==> config.mk <==
export PLATFORM = asap7
export DESIGN_NAME = usb_tx_sched
export DESIGN_NICKNAME = d
export VERILOG_FILES = /design/src/rtl/usb_pkg.sv /design/src/rtl/usb_tx_toggle.sv /design/src/rtl/usb_tx_sched.sv
export SDC_FILE = /design/constraint.sdc
export NUM_CORES = 1
export LEC_CHECK = 0
export BUFFER_PORTS_ARGS = -buffer_cell BUFx2_ASAP7_75t_R
export CORE_ASPECT_RATIO = 1.4
export CORE_MARGIN = 1.2
export CORE_UTILIZATION = 50
export CORNER = TC
export CTS_BUF_LIST = BUFx16f_ASAP7_75t_R
export DETAILED_ROUTE_END_ITERATION = 12
export PLACE_DENSITY_LB_ADDON = 0.12
export SLEW_MARGIN = 20
export SYNTH_ARGS = -nofsm -noshare
export SYNTH_HDL_FRONTEND = slang
export SYNTH_SLANG_ARGS = --single-unit
export TNS_END_PERCENT = 20
==> constraint.sdc <==
# times in ps, capacitances in fF
create_clock -name clk_48 -period 369 [get_ports clk_48]
set_clock_uncertainty 10 [all_clocks]
set_input_delay 110.7 -clock clk_48 [delete_from_list [all_inputs] [get_ports clk_48]]
set_output_delay 110.7 -clock clk_48 [all_outputs]
set_load 2 [all_outputs]
==> src/rtl/usb_pkg.sv <==
// -----------------------------------------------------------------------------
// usb_pkg
// Shared definitions for the USB full-speed transmit path.
//   - 4-bit PID codes for the packets the scheduler can emit
//   - handshake request code enumeration (hs_code input of usb_tx_sched)
//   - scheduler FSM state encoding
//   - helpers mapping a handshake code to its PID and a PID to its line byte
// -----------------------------------------------------------------------------
package usb_pkg;

    localparam logic [3:0] PID_ACK   = 4'b0010;
    localparam logic [3:0] PID_NAK   = 4'b1010;
    localparam logic [3:0] PID_STALL = 4'b1110;
    localparam logic [3:0] PID_DATA0 = 4'b0011;
    localparam logic [3:0] PID_DATA1 = 4'b1011;

    typedef enum logic [1:0] {
        HS_ACK       = 2'b00,
        HS_NAK       = 2'b01,
        HS_STALL     = 2'b10,
        HS_STALL_ALT = 2'b11
    } hs_code_e;

    typedef enum logic [2:0] {
        ST_IDLE     = 3'd0,
        ST_PID      = 3'd1,
        ST_PAYLOAD  = 3'd2,
        ST_WAIT_EOP = 3'd3,
        ST_GAP      = 3'd4
    } sched_state_e;

    function automatic logic [3:0] hs_pid(input logic [1:0] code);
        case (code)
            HS_ACK:  return PID_ACK;
            HS_NAK:  return PID_NAK;
            default: return PID_STALL;
        endcase
    endfunction

    // The PID byte carries its own complement in the upper nibble.
    function automatic logic [7:0] pid_byte(input logic [3:0] pid);
        return {~pid, pid};
    endfunction

endpackage

==> src/rtl/usb_tx_toggle.sv <==
// -----------------------------------------------------------------------------
// usb_tx_toggle
// Per-endpoint DATA0/DATA1 toggle table (one bit per endpoint).
// Ports:
//   clk_48, rst_n      clock, asynchronous active-low reset (clears all bits)
//   tog_ack, tog_ep    flip the bit of endpoint tog_ep
//   tog_clr            zero the bit of endpoint tog_ep (wins over tog_ack)
//   rd_ep, rd_bit      combinational read port: current toggle of rd_ep
// A read in the same cycle as an update returns the old value, so an update
// coinciding with a grant applies to the following packet.
// -----------------------------------------------------------------------------
module usb_tx_toggle #(
    parameter int EP_W = 4
) (
    input  logic            clk_48,
    input  logic            rst_n,
    input  logic            tog_ack,
    input  logic            tog_clr,
    input  logic [EP_W-1:0] tog_ep,
    input  logic [EP_W-1:0] rd_ep,
    output logic            rd_bit
);

    localparam int N_EP = 1 << EP_W;

    logic [N_EP-1:0] w_tog;

    generate
        for (genvar gi = 0; gi < N_EP; gi++) begin : g_ep
            logic r_bit;
            logic w_sel;

            assign w_sel = (tog_ep == EP_W'(gi));

            always_ff @(posedge clk_48 or negedge rst_n) begin
                if (!rst_n) begin
                    r_bit <= 1'b0;
                end else if (w_sel && tog_clr) begin
                    r_bit <= 1'b0;
                end else if (w_sel && tog_ack) begin
                    r_bit <= ~r_bit;
                end
            end

            assign w_tog[gi] = r_bit;
        end
    endgenerate

    assign rd_bit = w_tog[rd_ep];

endmodule

==> src/rtl/usb_tx_sched.sv <==
// -----------------------------------------------------------------------------
// usb_tx_sched
// Packet scheduler in front of the usb_tx serializer. Arbitrates handshake
// (priority) versus data requests, emits the PID byte, streams payload bytes
// on tx_data_strobe, controls CRC16 insertion, waits for end of packet and
// enforces an idle gap before the next grant.
// Optional feature: define USB_TX_SCHED_TOGGLE_EN to pick DATA0/DATA1 from an
// internal per-endpoint toggle table instead of dat_pid1.
// Ports:
//   clk_48, rst_n                       clock, asynchronous active-low reset
//   hs_req, hs_code, hs_done            handshake request / code / done pulse
//   dat_req, dat_ep, dat_pid1, dat_len  data request and its attributes
//   dat_byte, dat_byte_rd               FWFT payload byte and its consume pulse
//   dat_done                            data packet done pulse
//   tog_ack, tog_clr, tog_ep            toggle table updates (feature only)
//   tx_transmit, tx_data,
//   tx_update_crc16, tx_send_crc16      serializer controls
//   tx_data_strobe, tx_en               serializer status
//   busy                                scheduler not idle
// -----------------------------------------------------------------------------
module usb_tx_sched
    import usb_pkg::*;
#(
    parameter int LEN_W      = 7,
    parameter int EP_W       = 4,
    parameter int GAP_CYCLES = 8
) (
    input  logic             clk_48,
    input  logic             rst_n,
    input  logic             hs_req,
    input  logic [1:0]       hs_code,
    output logic             hs_done,
    input  logic             dat_req,
    input  logic [EP_W-1:0]  dat_ep,
    input  logic             dat_pid1,
    input  logic [LEN_W-1:0] dat_len,
    input  logic [7:0]       dat_byte,
    output logic             dat_byte_rd,
    output logic             dat_done,
    input  logic             tog_ack,
    input  logic             tog_clr,
    input  logic [EP_W-1:0]  tog_ep,
    output logic             tx_transmit,
    output logic [7:0]       tx_data,
    output logic             tx_update_crc16,
    output logic             tx_send_crc16,
    input  logic             tx_data_strobe,
    input  logic             tx_en,
    output logic             busy
);

    localparam int GAP_W = (GAP_CYCLES < 2) ? 1 : $clog2(GAP_CYCLES + 1);

    sched_state_e     r_state, w_state_next;
    logic             r_is_dat;
    logic [3:0]       r_pid;
    logic [LEN_W-1:0] r_len;
    logic [LEN_W-1:0] r_cnt;
    logic [GAP_W-1:0] r_gap;
    logic             r_tx_transmit;
    logic             r_hs_done;
    logic             r_dat_done;

    logic             w_grant;
    logic             w_clr_tx;
    logic             w_load_cnt;
    logic             w_dec_cnt;
    logic             w_done;
    logic             w_load_gap;
    logic             w_dat_is_pid1;
    logic [7:0]       w_tx_data;
    logic             w_update_crc;
    logic             w_byte_rd;

`ifdef USB_TX_SCHED_TOGGLE_EN
    logic w_unused_cfg;
    assign w_unused_cfg = dat_pid1;

    usb_tx_toggle #(
        .EP_W (EP_W)
    ) u_toggle (
        .clk_48  (clk_48),
        .rst_n   (rst_n),
        .tog_ack (tog_ack),
        .tog_clr (tog_clr),
        .tog_ep  (tog_ep),
        .rd_ep   (dat_ep),
        .rd_bit  (w_dat_is_pid1)
    );
`else
    logic w_unused_cfg;
    assign w_unused_cfg  = ^{dat_ep, tog_ack, tog_clr, tog_ep};
    assign w_dat_is_pid1 = dat_pid1;
`endif

    always_comb begin
        w_state_next = r_state;
        w_grant      = 1'b0;
        w_clr_tx     = 1'b0;
        w_load_cnt   = 1'b0;
        w_dec_cnt    = 1'b0;
        w_done       = 1'b0;
        w_load_gap   = 1'b0;
        w_tx_data    = 8'h00;
        w_update_crc = 1'b0;
        w_byte_rd    = 1'b0;
        case (r_state)
            ST_IDLE: begin
                // A still-busy serializer blocks new grants.
                if (!tx_en && (hs_req || dat_req)) begin
                    w_grant      = 1'b1;
                    w_state_next = ST_PID;
                end
            end
            ST_PID: begin
                w_tx_data = pid_byte(r_pid);
                if (tx_data_strobe) begin
                    if (!r_is_dat || (r_len == '0)) begin
                        w_clr_tx     = 1'b1;
                        w_state_next = ST_WAIT_EOP;
                    end else begin
                        w_load_cnt   = 1'b1;
                        w_state_next = ST_PAYLOAD;
                    end
                end
            end
            ST_PAYLOAD: begin
                w_tx_data    = dat_byte;
                w_update_crc = 1'b1;
                w_byte_rd    = tx_data_strobe;
                if (tx_data_strobe) begin
                    w_dec_cnt = 1'b1;
                    if (r_cnt == LEN_W'(1)) begin
                        w_clr_tx     = 1'b1;
                        w_state_next = ST_WAIT_EOP;
                    end
                end
            end
            ST_WAIT_EOP: begin
                if (!tx_en) begin
                    w_done       = 1'b1;
                    w_load_gap   = 1'b1;
                    w_state_next = ST_GAP;
                end
            end
            ST_GAP: begin
                if (r_gap <= GAP_W'(1)) begin
                    w_state_next = ST_IDLE;
                end
            end
            default: w_state_next = ST_IDLE;
        endcase
    end

    always_ff @(posedge clk_48 or negedge rst_n) begin
        if (!rst_n) begin
            r_state <= ST_IDLE;
        end else begin
            r_state <= w_state_next;
        end
    end

    always_ff @(posedge clk_48 or negedge rst_n) begin
        if (!rst_n) begin
            r_is_dat      <= 1'b0;
            r_pid         <= 4'h0;
            r_len         <= '0;
            r_cnt         <= '0;
            r_gap         <= '0;
            r_tx_transmit <= 1'b0;
            r_hs_done     <= 1'b0;
            r_dat_done    <= 1'b0;
        end else begin
            r_hs_done  <= w_done & ~r_is_dat;
            r_dat_done <= w_done & r_is_dat;

            if (w_grant) begin
                r_is_dat      <= ~hs_req;
                r_pid         <= hs_req ? hs_pid(hs_code)
                                        : (w_dat_is_pid1 ? PID_DATA1 : PID_DATA0);
                r_len         <= hs_req ? '0 : dat_len;
                r_tx_transmit <= 1'b1;
            end else if (w_clr_tx) begin
                r_tx_transmit <= 1'b0;
            end

            if (w_load_cnt) begin
                r_cnt <= r_len;
            end else if (w_dec_cnt) begin
                r_cnt <= r_cnt - LEN_W'(1);
            end

            if (w_load_gap) begin
                r_gap <= GAP_W'(GAP_CYCLES);
            end else if ((r_state == ST_GAP) && (r_gap != '0)) begin
                r_gap <= r_gap - GAP_W'(1);
            end
        end
    end

    assign tx_transmit     = r_tx_transmit;
    assign tx_data         = w_tx_data;
    assign tx_update_crc16 = w_update_crc;
    // Held for the whole packet life so the serializer sees a stable value.
    assign tx_send_crc16   = r_is_dat && (r_state != ST_IDLE);
    assign dat_byte_rd     = w_byte_rd;
    assign hs_done         = r_hs_done;
    assign dat_done        = r_dat_done;
    assign busy            = (r_state != ST_IDLE);

endmodule

==> results of run 1 <==
## cells in the mapped netlist (all sizes together)
| cell type | instances |
|---|---|
| OA21 | 6 |
| XOR2 | 3 |
| OR2 | 2 |
| AOI21 | 4 |
| AOI211 | 1 |
| OR5 | 1 |
| AO221 | 1 |
| OR4 | 2 |
| AND3 | 20 |
| BUF | 9 |
| AOI22 | 2 |
| INV | 29 |
| AO32 | 10 |
| OR3 | 5 |
| TIEHI | 1 |
| AND5 | 1 |
| OAI21 | 1 |
| OA222 | 1 |
| XNOR2 | 2 |
| NAND2 | 7 |
| AO21 | 13 |
| OA211 | 2 |
| AND4 | 10 |
| DFFASRHQN | 28 |
| NOR2 | 5 |
| OAI22 | 1 |
| AND2 | 7 |
## registers in the layout (all words and copies together), names as in the netlist
name / count
r_cnt: 7
hs_done: 1
tx_transmit: 1
dat_done: 1
r_state: 3
r_pid: 4
r_len: 7
r_gap: 4
## layout by cell type, fill, tap and decap left out, types with 7 or more instances in the layout
master and instances:
DFFASRHQNx1 28, INVx1 26, AND4x1 10, TIEHIx1 28, AO21x2 7, AND2x2 7
AO32x1 10, BUFx2 38, AND3x1 19
## cell type report
cell class	count	area, sq um
inverters	29	1.31
clock inverters	1	0.0583
flip-flops and latches	28	10.6
fillers	261	14.9
well taps	58	1.69
clock buffers	3	0.962
multi-input cells	107	11.1
repair buffers	44	3.30
tie cells	28	1.22
## how the worst max path moves through the flow
stage | start | endpoint | slack (ps) | depth (start not counted)
after global placement | tx_data_strobe | dat_byte_rd | 41 | 3
final | r_state[2] | dat_byte_rd | 12 | 3
after CTS | r_state[1] | tx_data[1] | 4 | 4
after detailed placement | tx_data_strobe | dat_byte_rd | 41 | 3
after global routing | r_state[2] | dat_byte_rd | 3 | 3
after floorplan | r_state[0] | tx_data[0] | 66 | 3
## worst reg2reg max path, delay by kind of cell (launching register included)
family | cells | stage delay [ps]
AOI/OAI and AO/OA | 3 | 125
buffers and inverters | 1 | 35
DFF | 1 | 79
and+or+nand+nor | 1 | 23
## power by group through the flow
stage	sequential, mW	clock [mW]	combinational [mW]
after floorplan	0.168	0	0.223
after global placement	0.175	0	0.258
after detailed placement	0.175	0	0.259
after CTS	0.174	0.0887	0.261
after global routing	0.173	0.0904	0.282
final	0.170	0.0880	0.268
## metrics by stage
| step | hold WS [ps] | cells | instance area (sq um) | setup slack (ps) |
|---|---|---|---|---|
| 2_1_floorplan | 44.7 | 201 | 25.3 | 66.5 |
| 3_3_place_gp | 47.4 | 292 | 29.1 | 41.4 |
| 3_5_place_dp | 47.3 | 292 | 29.1 | 41.1 |
| 4_1_cts | 47.4 | 296 | 30.1 | 3.80 |
| 5_1_grt | 50.2 | 298 | 30.3 | 2.97 |
| 6_report | 46.9 | 298 | 30.3 | 11.8 |
## what timing repair did
action                                 in CTS  in global routing
setup buffers                               0                  2
endpoints found under the hold margin       0                  0
setup endpoints to repair                   0                  6
## kinds of logic (layout without fill, tap and decap cells)
logic type | after synthesis | in the layout
AO/OA/AOI/OAI | 42 | 42
XOR/XNOR | 5 | 5
buffers and inverters | 38 | 77
flip-flops | 28 | 28
other | 1 | 28
AND/OR/NAND/NOR | 60 | 60
## per-layer routing
| layer | track usage | up-vias |
|---|---|---|
| M2 | 0.131 | 976 |
| M1 | - | 712 |
| M6 | 0 | 0 |
| M5 | 0.0223 | 0 |
| M3 | 0.145 | 110 |
| M4 | 0.0270 | 20 |
| M7 | 0 | - |
==> flow_metrics.env, run 1 <==
export IMPL_status="finished, final reports clean"
export IMPL_pwr_share_comb=0.509
export IMPL_vias_per_cell=6.10
export IMPL_synth_compound_area_frac=0.197
export IMPL_drt_initial_drc_count=33
export IMPL_grt_overflow_total=0
export IMPL_placement_io_buffers=38
export IMPL_worstSetupEndpointType="output port"
export IMPL_min_from="r_gap[3]"
export IMPL_p_int_mw=0.322
export IMPL_path_cells="AND2x2 -> AND3x1 -> BUFx2"
export IMPL_crit_buf_inv=1
export IMPL_r2r_slack_ps=92
export IMPL_post_route_util=0.670
export IMPL_die_area_sq_um=87.9
export IMPL_p_switching_mw=0.204
export IMPL_grt_first_pass_wirelength_microns=772
export IMPL_r2r_end="r_pid[3]"
export IMPL_rsz0062_at_grt="false"
export IMPL_die_y_microns=10.6
export IMPL_synth_xor_area_frac=0.0338
export IMPL_startpoint_type="register"
export IMPL_crit_family="simple AND/OR/NAND/NOR gates"
export IMPL_slew_viol_final=0
export IMPL_drt_m2_wl_microns=157
export IMPL_grt_total_usage=0.0671
export IMPL_period_share=0.968
export IMPL_antenna_left=0
export IMPL_hold_viol_final=0
export IMPL_cp_max_fo=15
export IMPL_drive_above_1_share=0.342
export IMPL_syn_area_sq_um=24.1
export IMPL_drcViolationCount=0
export IMPL_synth_cell_type_count=34
export IMPL_hp_class="register to register"
export IMPL_tightestPinTransition_ps=119
export IMPL_coreArea_sq_um=45.2
export IMPL_htreeDepth=1
export IMPL_p_per_area_nw_per_um2=17400
export IMPL_cts_resized=0
export IMPL_start_util=0.534
export IMPL_clk_pin_slew_worst_paths_ps=11
export IMPL_num_vias=1818
export IMPL_hpwl_microns=362
export IMPL_die_x_microns=8.27
export IMPL_required_ps=248
export IMPL_power_leakage_nw=21.0
export IMPL_fmax_ghz=2.80
export IMPL_min_period_ps=357
export IMPL_syn_inst=174
export IMPL_power_total_mw=0.526
export IMPL_finalSetupViolCount=0
export IMPL_hold_buffers=0
export IMPL_cts_tree="built"
export IMPL_cts_sinks=28
export IMPL_io_pin_count=49
export IMPL_synth_yosys_warnings=1
export IMPL_ir_drop_mv=10.1
export IMPL_m3_length_microns=238
export IMPL_synth_comb_area_leader="simple AND/OR/NAND/NOR gates"
export IMPL_synthAdderAreaFrac=0
export IMPL_grt_max_degree=29
export IMPL_drt_total_wl_microns=463
export IMPL_grt_pass1_vias=1732
export IMPL_syn_area_per_cell_sq_um=0.139
export IMPL_synth_top_area_share=0.440
export IMPL_place_gp_congestion=0.489
export IMPL_rows=29
export IMPL_synth_simple_area_share=0.230
export IMPL_critPathSlowestCell="DFFASRHQNx1"
export IMPL_crit_arrival_ps=236
export IMPL_slew_headroom=0.627
export IMPL_reg2regPathDepth=5
export IMPL_holdPathStages=1
export IMPL_synth_area_leaders="DFFASRHQNx1 44%, AND3x1 6.9%, AO32x1 4.8%"
export IMPL_m4_length_microns=50
export IMPL_hold_path_endpoint="r_gap[3]"
export IMPL_yosys_area_top_type="DFFASRHQNx1"
export IMPL_r2r_start="r_state[2]"
export IMPL_highest_layer="M5"
export IMPL_cts_path_max_buffers=2
export IMPL_ys_ff_latch=28
export IMPL_ys_seq_area_frac=0.440
export IMPL_seq_power_share=0.324
export IMPL_cap_viol_max_count=0
export IMPL_final_nets=275
export IMPL_numCtsBuffers=3
export IMPL_path_class="register to output port"
export IMPL_cts_root_buf="BUFx16f"
export IMPL_cp_slowest_stage_delay_ps=77
export IMPL_fin_setup_tns_ps=0
export IMPL_synthToLayoutAreaGrowth_pct=25.5
export IMPL_clkPwrFrac=0.167
export IMPL_clock_latency_ps=37
export IMPL_dr_pass1_iters=4
export IMPL_antenna_cells=0
export IMPL_switching_share=0.388
export IMPL_avgRoutedWirePerCell_microns=1.55
(Power assumes the default switching activity.)
==> run 2, diff against run 1 <==
SETUP_SLACK_MARGIN = 40.0   (was unset)
==> flow_metrics.env, run 2 (synthesized netlist as in run 1, its figures left out) <==
export IMPL_status="finished, final reports clean"
export IMPL_drt_initial_drc_count=29
export IMPL_drcViolationCount=0
export IMPL_finalSetupViolCount=0
export IMPL_start_util=0.534
export IMPL_grt_overflow_total=0
export IMPL_hold_viol_final=0
export IMPL_pwr_share_comb=0.524
export IMPL_num_vias=1884
export IMPL_rows=29
export IMPL_cts_tree="built"
export IMPL_worstSetupEndpointType="output port"
export IMPL_grt_pass1_vias=1784
export IMPL_fillers=254
export IMPL_hp_class="register to register"
export IMPL_ir_drop_mv=9.07
export IMPL_drt_total_wl_microns=485
export IMPL_drt_m2_wl_microns=163
export IMPL_slew_viol_final=0
export IMPL_rsz0062_at_grt="true"
export IMPL_final_common_cell="BUFx2"
export IMPL_fmax_ghz=2.99
export IMPL_slew_headroom=0.623
export IMPL_cts_sinks=28
export IMPL_hpwl_microns=362
export IMPL_seq_power_share=0.315
export IMPL_die_area_sq_um=87.9
export IMPL_synthToLayoutAreaGrowth_pct=28.9
export IMPL_dr_pass1_iters=3
export IMPL_placement_io_buffers=38
export IMPL_antenna_left=0
export IMPL_post_route_util=0.688
export IMPL_fin_setup_tns_ps=0
export IMPL_startpoint_type="register"
export IMPL_holdPathStages=1
export IMPL_vias_per_cell=6.18
export IMPL_m4_length_microns=53
export IMPL_setup_ws_ps=34.1
export IMPL_coreArea_sq_um=45.2
export IMPL_hold_buffers=0
export IMPL_path_class="register to output port"
export IMPL_power_leakage_nw=22.3
export IMPL_io_pin_count=49
export IMPL_htreeDepth=1
export IMPL_place_ws_ps=41.1
export IMPL_die_x_microns=8.27
export IMPL_crit_arrival_ps=214
export IMPL_p_switching_mw=0.210
export IMPL_numCtsBuffers=3
export IMPL_tightestPinTransition_ps=121
export IMPL_grt_total_usage=0.0702
export IMPL_grt_first_pass_wirelength_microns=802
export IMPL_biggestRegsByFlops="r_cnt (7), r_len (7)"
export IMPL_clkPwrFrac=0.161
export IMPL_power_total_mw=0.548
export IMPL_final_cell_mix="38 x BUFx2, 28 x DFFASRHQNx1, 28 x TIEHIx1"
export IMPL_required_ps=248
export IMPL_p_per_area_nw_per_um2=17600
export IMPL_cts_path_max_buffers=2
export IMPL_cp_max_fo=15
export IMPL_die_y_microns=10.6
export IMPL_switching_share=0.384
export IMPL_reg2regPathDepth=6
export IMPL_clk_pin_slew_worst_paths_ps=12
export IMPL_cts_root_buf="BUFx16f"
export IMPL_period_share=0.908
export IMPL_antenna_cells=0
export IMPL_place_gp_congestion=0.489
export IMPL_min_period_ps=335
export IMPL_clock_latency_ps=37
export IMPL_grt_max_degree=29
export IMPL_final_nets=282
export IMPL_m3_length_microns=251
export IMPL_cap_viol_max_count=0
export IMPL_p_int_mw=0.337
export IMPL_drive_above_1_share=0.368
export IMPL_avgRoutedWirePerCell_microns=1.59
## run 2: critical path, stage by stage (launching register included)
cell and delay (ps):
DFFASRHQNx1 75, AND2x4 40, AO32x1 36, BUFx2 22
## run 2: per-stage QoR
step	instances	hold slack [ps]	cell area, sq um
6_report	305	47.3	31.1
5_1_grt	305	50.2	31.1
4_1_cts	303	47.4	31.0
3_5_place_dp	292	47.3	29.1
3_3_place_gp	292	47.4	29.1
2_1_floorplan	201	44.7	25.3
## run 2: per-layer routing
metal / up-vias / track usage / share of wire
M5: 0 / 0.0223 / 0.033
M3: 117 / 0.154 / 0.52
M6: 0 / 0 / 0
M1: 726 / - / -
M7: - / 0 / 0
M2: 1021 / 0.136 / 0.34
M4: 20 / 0.0270 / 0.11
## run 2: area by class of cell
class	count	area (sq um)	area share
multi-input cells	107	11.3	0.364
flip-flops and latches	28	10.6	0.341
repair buffers	51	3.94	0.126
well taps	58	1.69	0.0543
inverters	29	1.31	0.0422
tie cells	28	1.22	0.0393
clock buffers	3	0.962	0.0309
clock inverters	1	0.0583	0.00187
## run 2: worst paths after layout
| check | from | endpoint | slack, ps |
|---|---|---|---|
| worst max-delay path | r_state[2] | tx_data[1] | 34 |
| worst min-delay path | r_gap[3] | r_gap[3] | 47 |
| worst max register to register | r_state[2] | r_cnt[1] | 91 |
| worst min register to register | r_gap[3] | r_gap[3] | 47 |
| max in group asynchronous | rst_n | r_cnt[3] | 240 |
| min in group asynchronous | rst_n | r_gap[1] | 83 |
## run 2: repair_timing
action / in CTS / in global routing
setup endpoints to repair: 12 / 12
pin swaps: 1 / 0
resized for setup: 5 / 0
setup buffers: 7 / 2
## run 2: power groups by stage
stage | Sequential (mW) | Clock (mW) | Combinational, mW
CTS | 0.172 | 0.0887 | 0.283
detailed placement | 0.175 | 0 | 0.259
global route | 0.175 | 0.0904 | 0.302
finish | 0.172 | 0.0881 | 0.287
global placement | 0.175 | 0 | 0.258
floorplan | 0.168 | 0 | 0.223
==> run 3, diff against run 2 <==
CORE_UTILIZATION = 30   (was 50)
clock period = 410 ps   (was 369 ps; I/O delays follow)
==> flow_metrics.env, run 3 (synthesized netlist as in run 1, its figures left out) <==
export IMPL_status="finished, final reports clean"
export IMPL_final_nets=273
export IMPL_drt_initial_drc_count=13
export IMPL_die_y_microns=13.0
export IMPL_required_ps=277
export IMPL_grt_first_pass_wirelength_microns=834
export IMPL_biggestRegsByFlops="r_cnt (7), r_len (7)"
export IMPL_critPathSlowestCell="DFFASRHQNx1"
export IMPL_place_gp_congestion=0.529
export IMPL_drcViolationCount=0
export IMPL_p_int_mw=0.288
export IMPL_finalSetupViolCount=0
export IMPL_rows=38
export IMPL_fillers=406
export IMPL_antenna_cells=0
export IMPL_p_switching_mw=0.186
export IMPL_grt_max_degree=29
export IMPL_numCtsBuffers=3
export IMPL_num_vias=1795
export IMPL_die_area_sq_um=130
export IMPL_die_x_microns=9.98
export IMPL_power_leakage_nw=20.9
export IMPL_min_period_ps=365
export IMPL_r2r_end="r_cnt[6]"
export IMPL_dr_pass1_iters=3
export IMPL_slew_viol_final=0
export IMPL_slew_headroom=0.603
export IMPL_grt_total_usage=0.0517
export IMPL_seq_power_share=0.327
export IMPL_avgRoutedWirePerCell_microns=1.67
export IMPL_cts_tree="built"
export IMPL_grt_pass1_vias=1736
export IMPL_htreeDepth=1
export IMPL_final_cell_mix="38 x BUFx2, 28 x DFFASRHQNx1, 28 x TIEHIx1"
export IMPL_antenna_left=0
export IMPL_crit_family="simple AND/OR/NAND/NOR gates"
export IMPL_final_common_cell="BUFx2"
export IMPL_vias_per_cell=5.72
export IMPL_drive_above_1_share=0.340
export IMPL_drt_total_wl_microns=524
export IMPL_cp_max_fo=15
export IMPL_pwr_share_comb=0.502
export IMPL_path_class="register to output port"
export IMPL_period_share=0.891
export IMPL_rsz0062_at_grt="true"
export IMPL_hold_viol_final=0
export IMPL_min_from="r_gap[3]"
export IMPL_post_route_util=0.398
export IMPL_p_per_area_nw_per_um2=15500
export IMPL_hp_class="register to register"
export IMPL_startpoint_type="register"
export IMPL_r2r_start="r_pid[0]"
export IMPL_switching_share=0.393
export IMPL_placement_io_buffers=38
export IMPL_power_total_mw=0.474
export IMPL_cp_slowest_stage_delay_ps=70
export IMPL_fin_setup_tns_ps=0
export IMPL_start_util=0.314
export IMPL_clock_latency_ps=38
export IMPL_ir_drop_mv=3.69
export IMPL_cap_viol_max_count=0
export IMPL_cts_root_buf="BUFx16f"
export IMPL_worstSetupEndpointType="output port"
export IMPL_reg2regPathDepth=4
export IMPL_fmax_ghz=2.74
export IMPL_clk_pin_slew_worst_paths_ps=12
export IMPL_io_pin_count=49
export IMPL_clkPwrFrac=0.171
export IMPL_crit_buf_inv=1
export IMPL_crit_arrival_ps=232
export IMPL_cts_sinks=28
export IMPL_tightestPinTransition_ps=127
export IMPL_coreArea_sq_um=77.0
export IMPL_synthToLayoutAreaGrowth_pct=27.1
export IMPL_hpwl_microns=389
export IMPL_path_cells="AND2x2 -> AND3x1 -> BUFx2"
export IMPL_hold_path_endpoint="r_gap[3]"
export IMPL_hold_buffers=0
export IMPL_holdPathStages=1
export IMPL_grt_overflow_total=0
export IMPL_r2r_slack_ps=105
export IMPL_cts_path_max_buffers=2
-- run 3: cell count changes in the layout (fill, tap and decap cells not counted), sizes merged --
cell,delta
BUF,-9
-- run 3: worst max path at each step --
stage,start,end,cells past startpoint,slack [ps]
4_1_cts,r_state[0],dat_byte_rd,3,44
6_report,r_state[0],dat_byte_rd,3,45
3_3_place_gp,tx_data_strobe,dat_byte_rd,3,57
3_5_place_dp,tx_data_strobe,dat_byte_rd,3,58
5_1_grt,r_state[0],dat_byte_rd,3,38
2_1_floorplan,r_state[0],tx_data[0],3,95
-- run 3: metal layers --
metal / track usage / vias up / wire (microns)
M1: - / 708 / -
M2: 0.110 / 995 / 211
M3: 0.100 / 78 / 250
M4: 0.0210 / 14 / 44
M5: 0.0227 / 0 / 17
M6: 0 / 0 / 0
M7: 0 / - / 0
-- run 3: per-stage QoR --
step                      hold slack, ps  worst slack (ps)  instance area [sq um]  std cells
after detailed placement            46.6              57.5                   29.3        306
after CTS                           46.3              44.1                   30.7        314
after global routing                49.5              37.6                   30.7        314
after global placement              46.0              56.8                   29.3        306
after floorplan                     44.7              95.2                   25.3        201
final                               46.3              44.8                   30.7        314
-- run 3: cell type report --
type,instances,area [sq um],area share
multi-input cells,107,11.2,0.364
flip-flops and latches,28,10.6,0.346
repair buffers,42,3.12,0.102
well taps,76,2.22,0.0722
inverters,29,1.33,0.0433
tie cells,28,1.22,0.0399
clock buffers,3,0.962,0.0314
clock inverters,1,0.0583,0.00190
-- run 3: worst register-to-register path, stage by stage, from the launching register on --
cell         delay, ps
DFFASRHQNx1         78
INVx1               34
AND5x1              83
AO32x1              48
OA222x2             34
-- run 3: power groups by stage --
stage          clock (mW)  combinational (mW)  sequential (mW)
6_report           0.0810               0.238            0.155
3_5_place_dp            0               0.227            0.161
3_3_place_gp            0               0.228            0.161
4_1_cts            0.0829               0.240            0.155
2_1_floorplan           0               0.201            0.151
5_1_grt            0.0850               0.252            0.158
-- run 3: timing repair --
action | CTS | global route
endpoints found under the setup margin | 10 | 6
resized for setup | 2 | 0
setup buffers | 4 | 0
gates cloned | 0 | 0
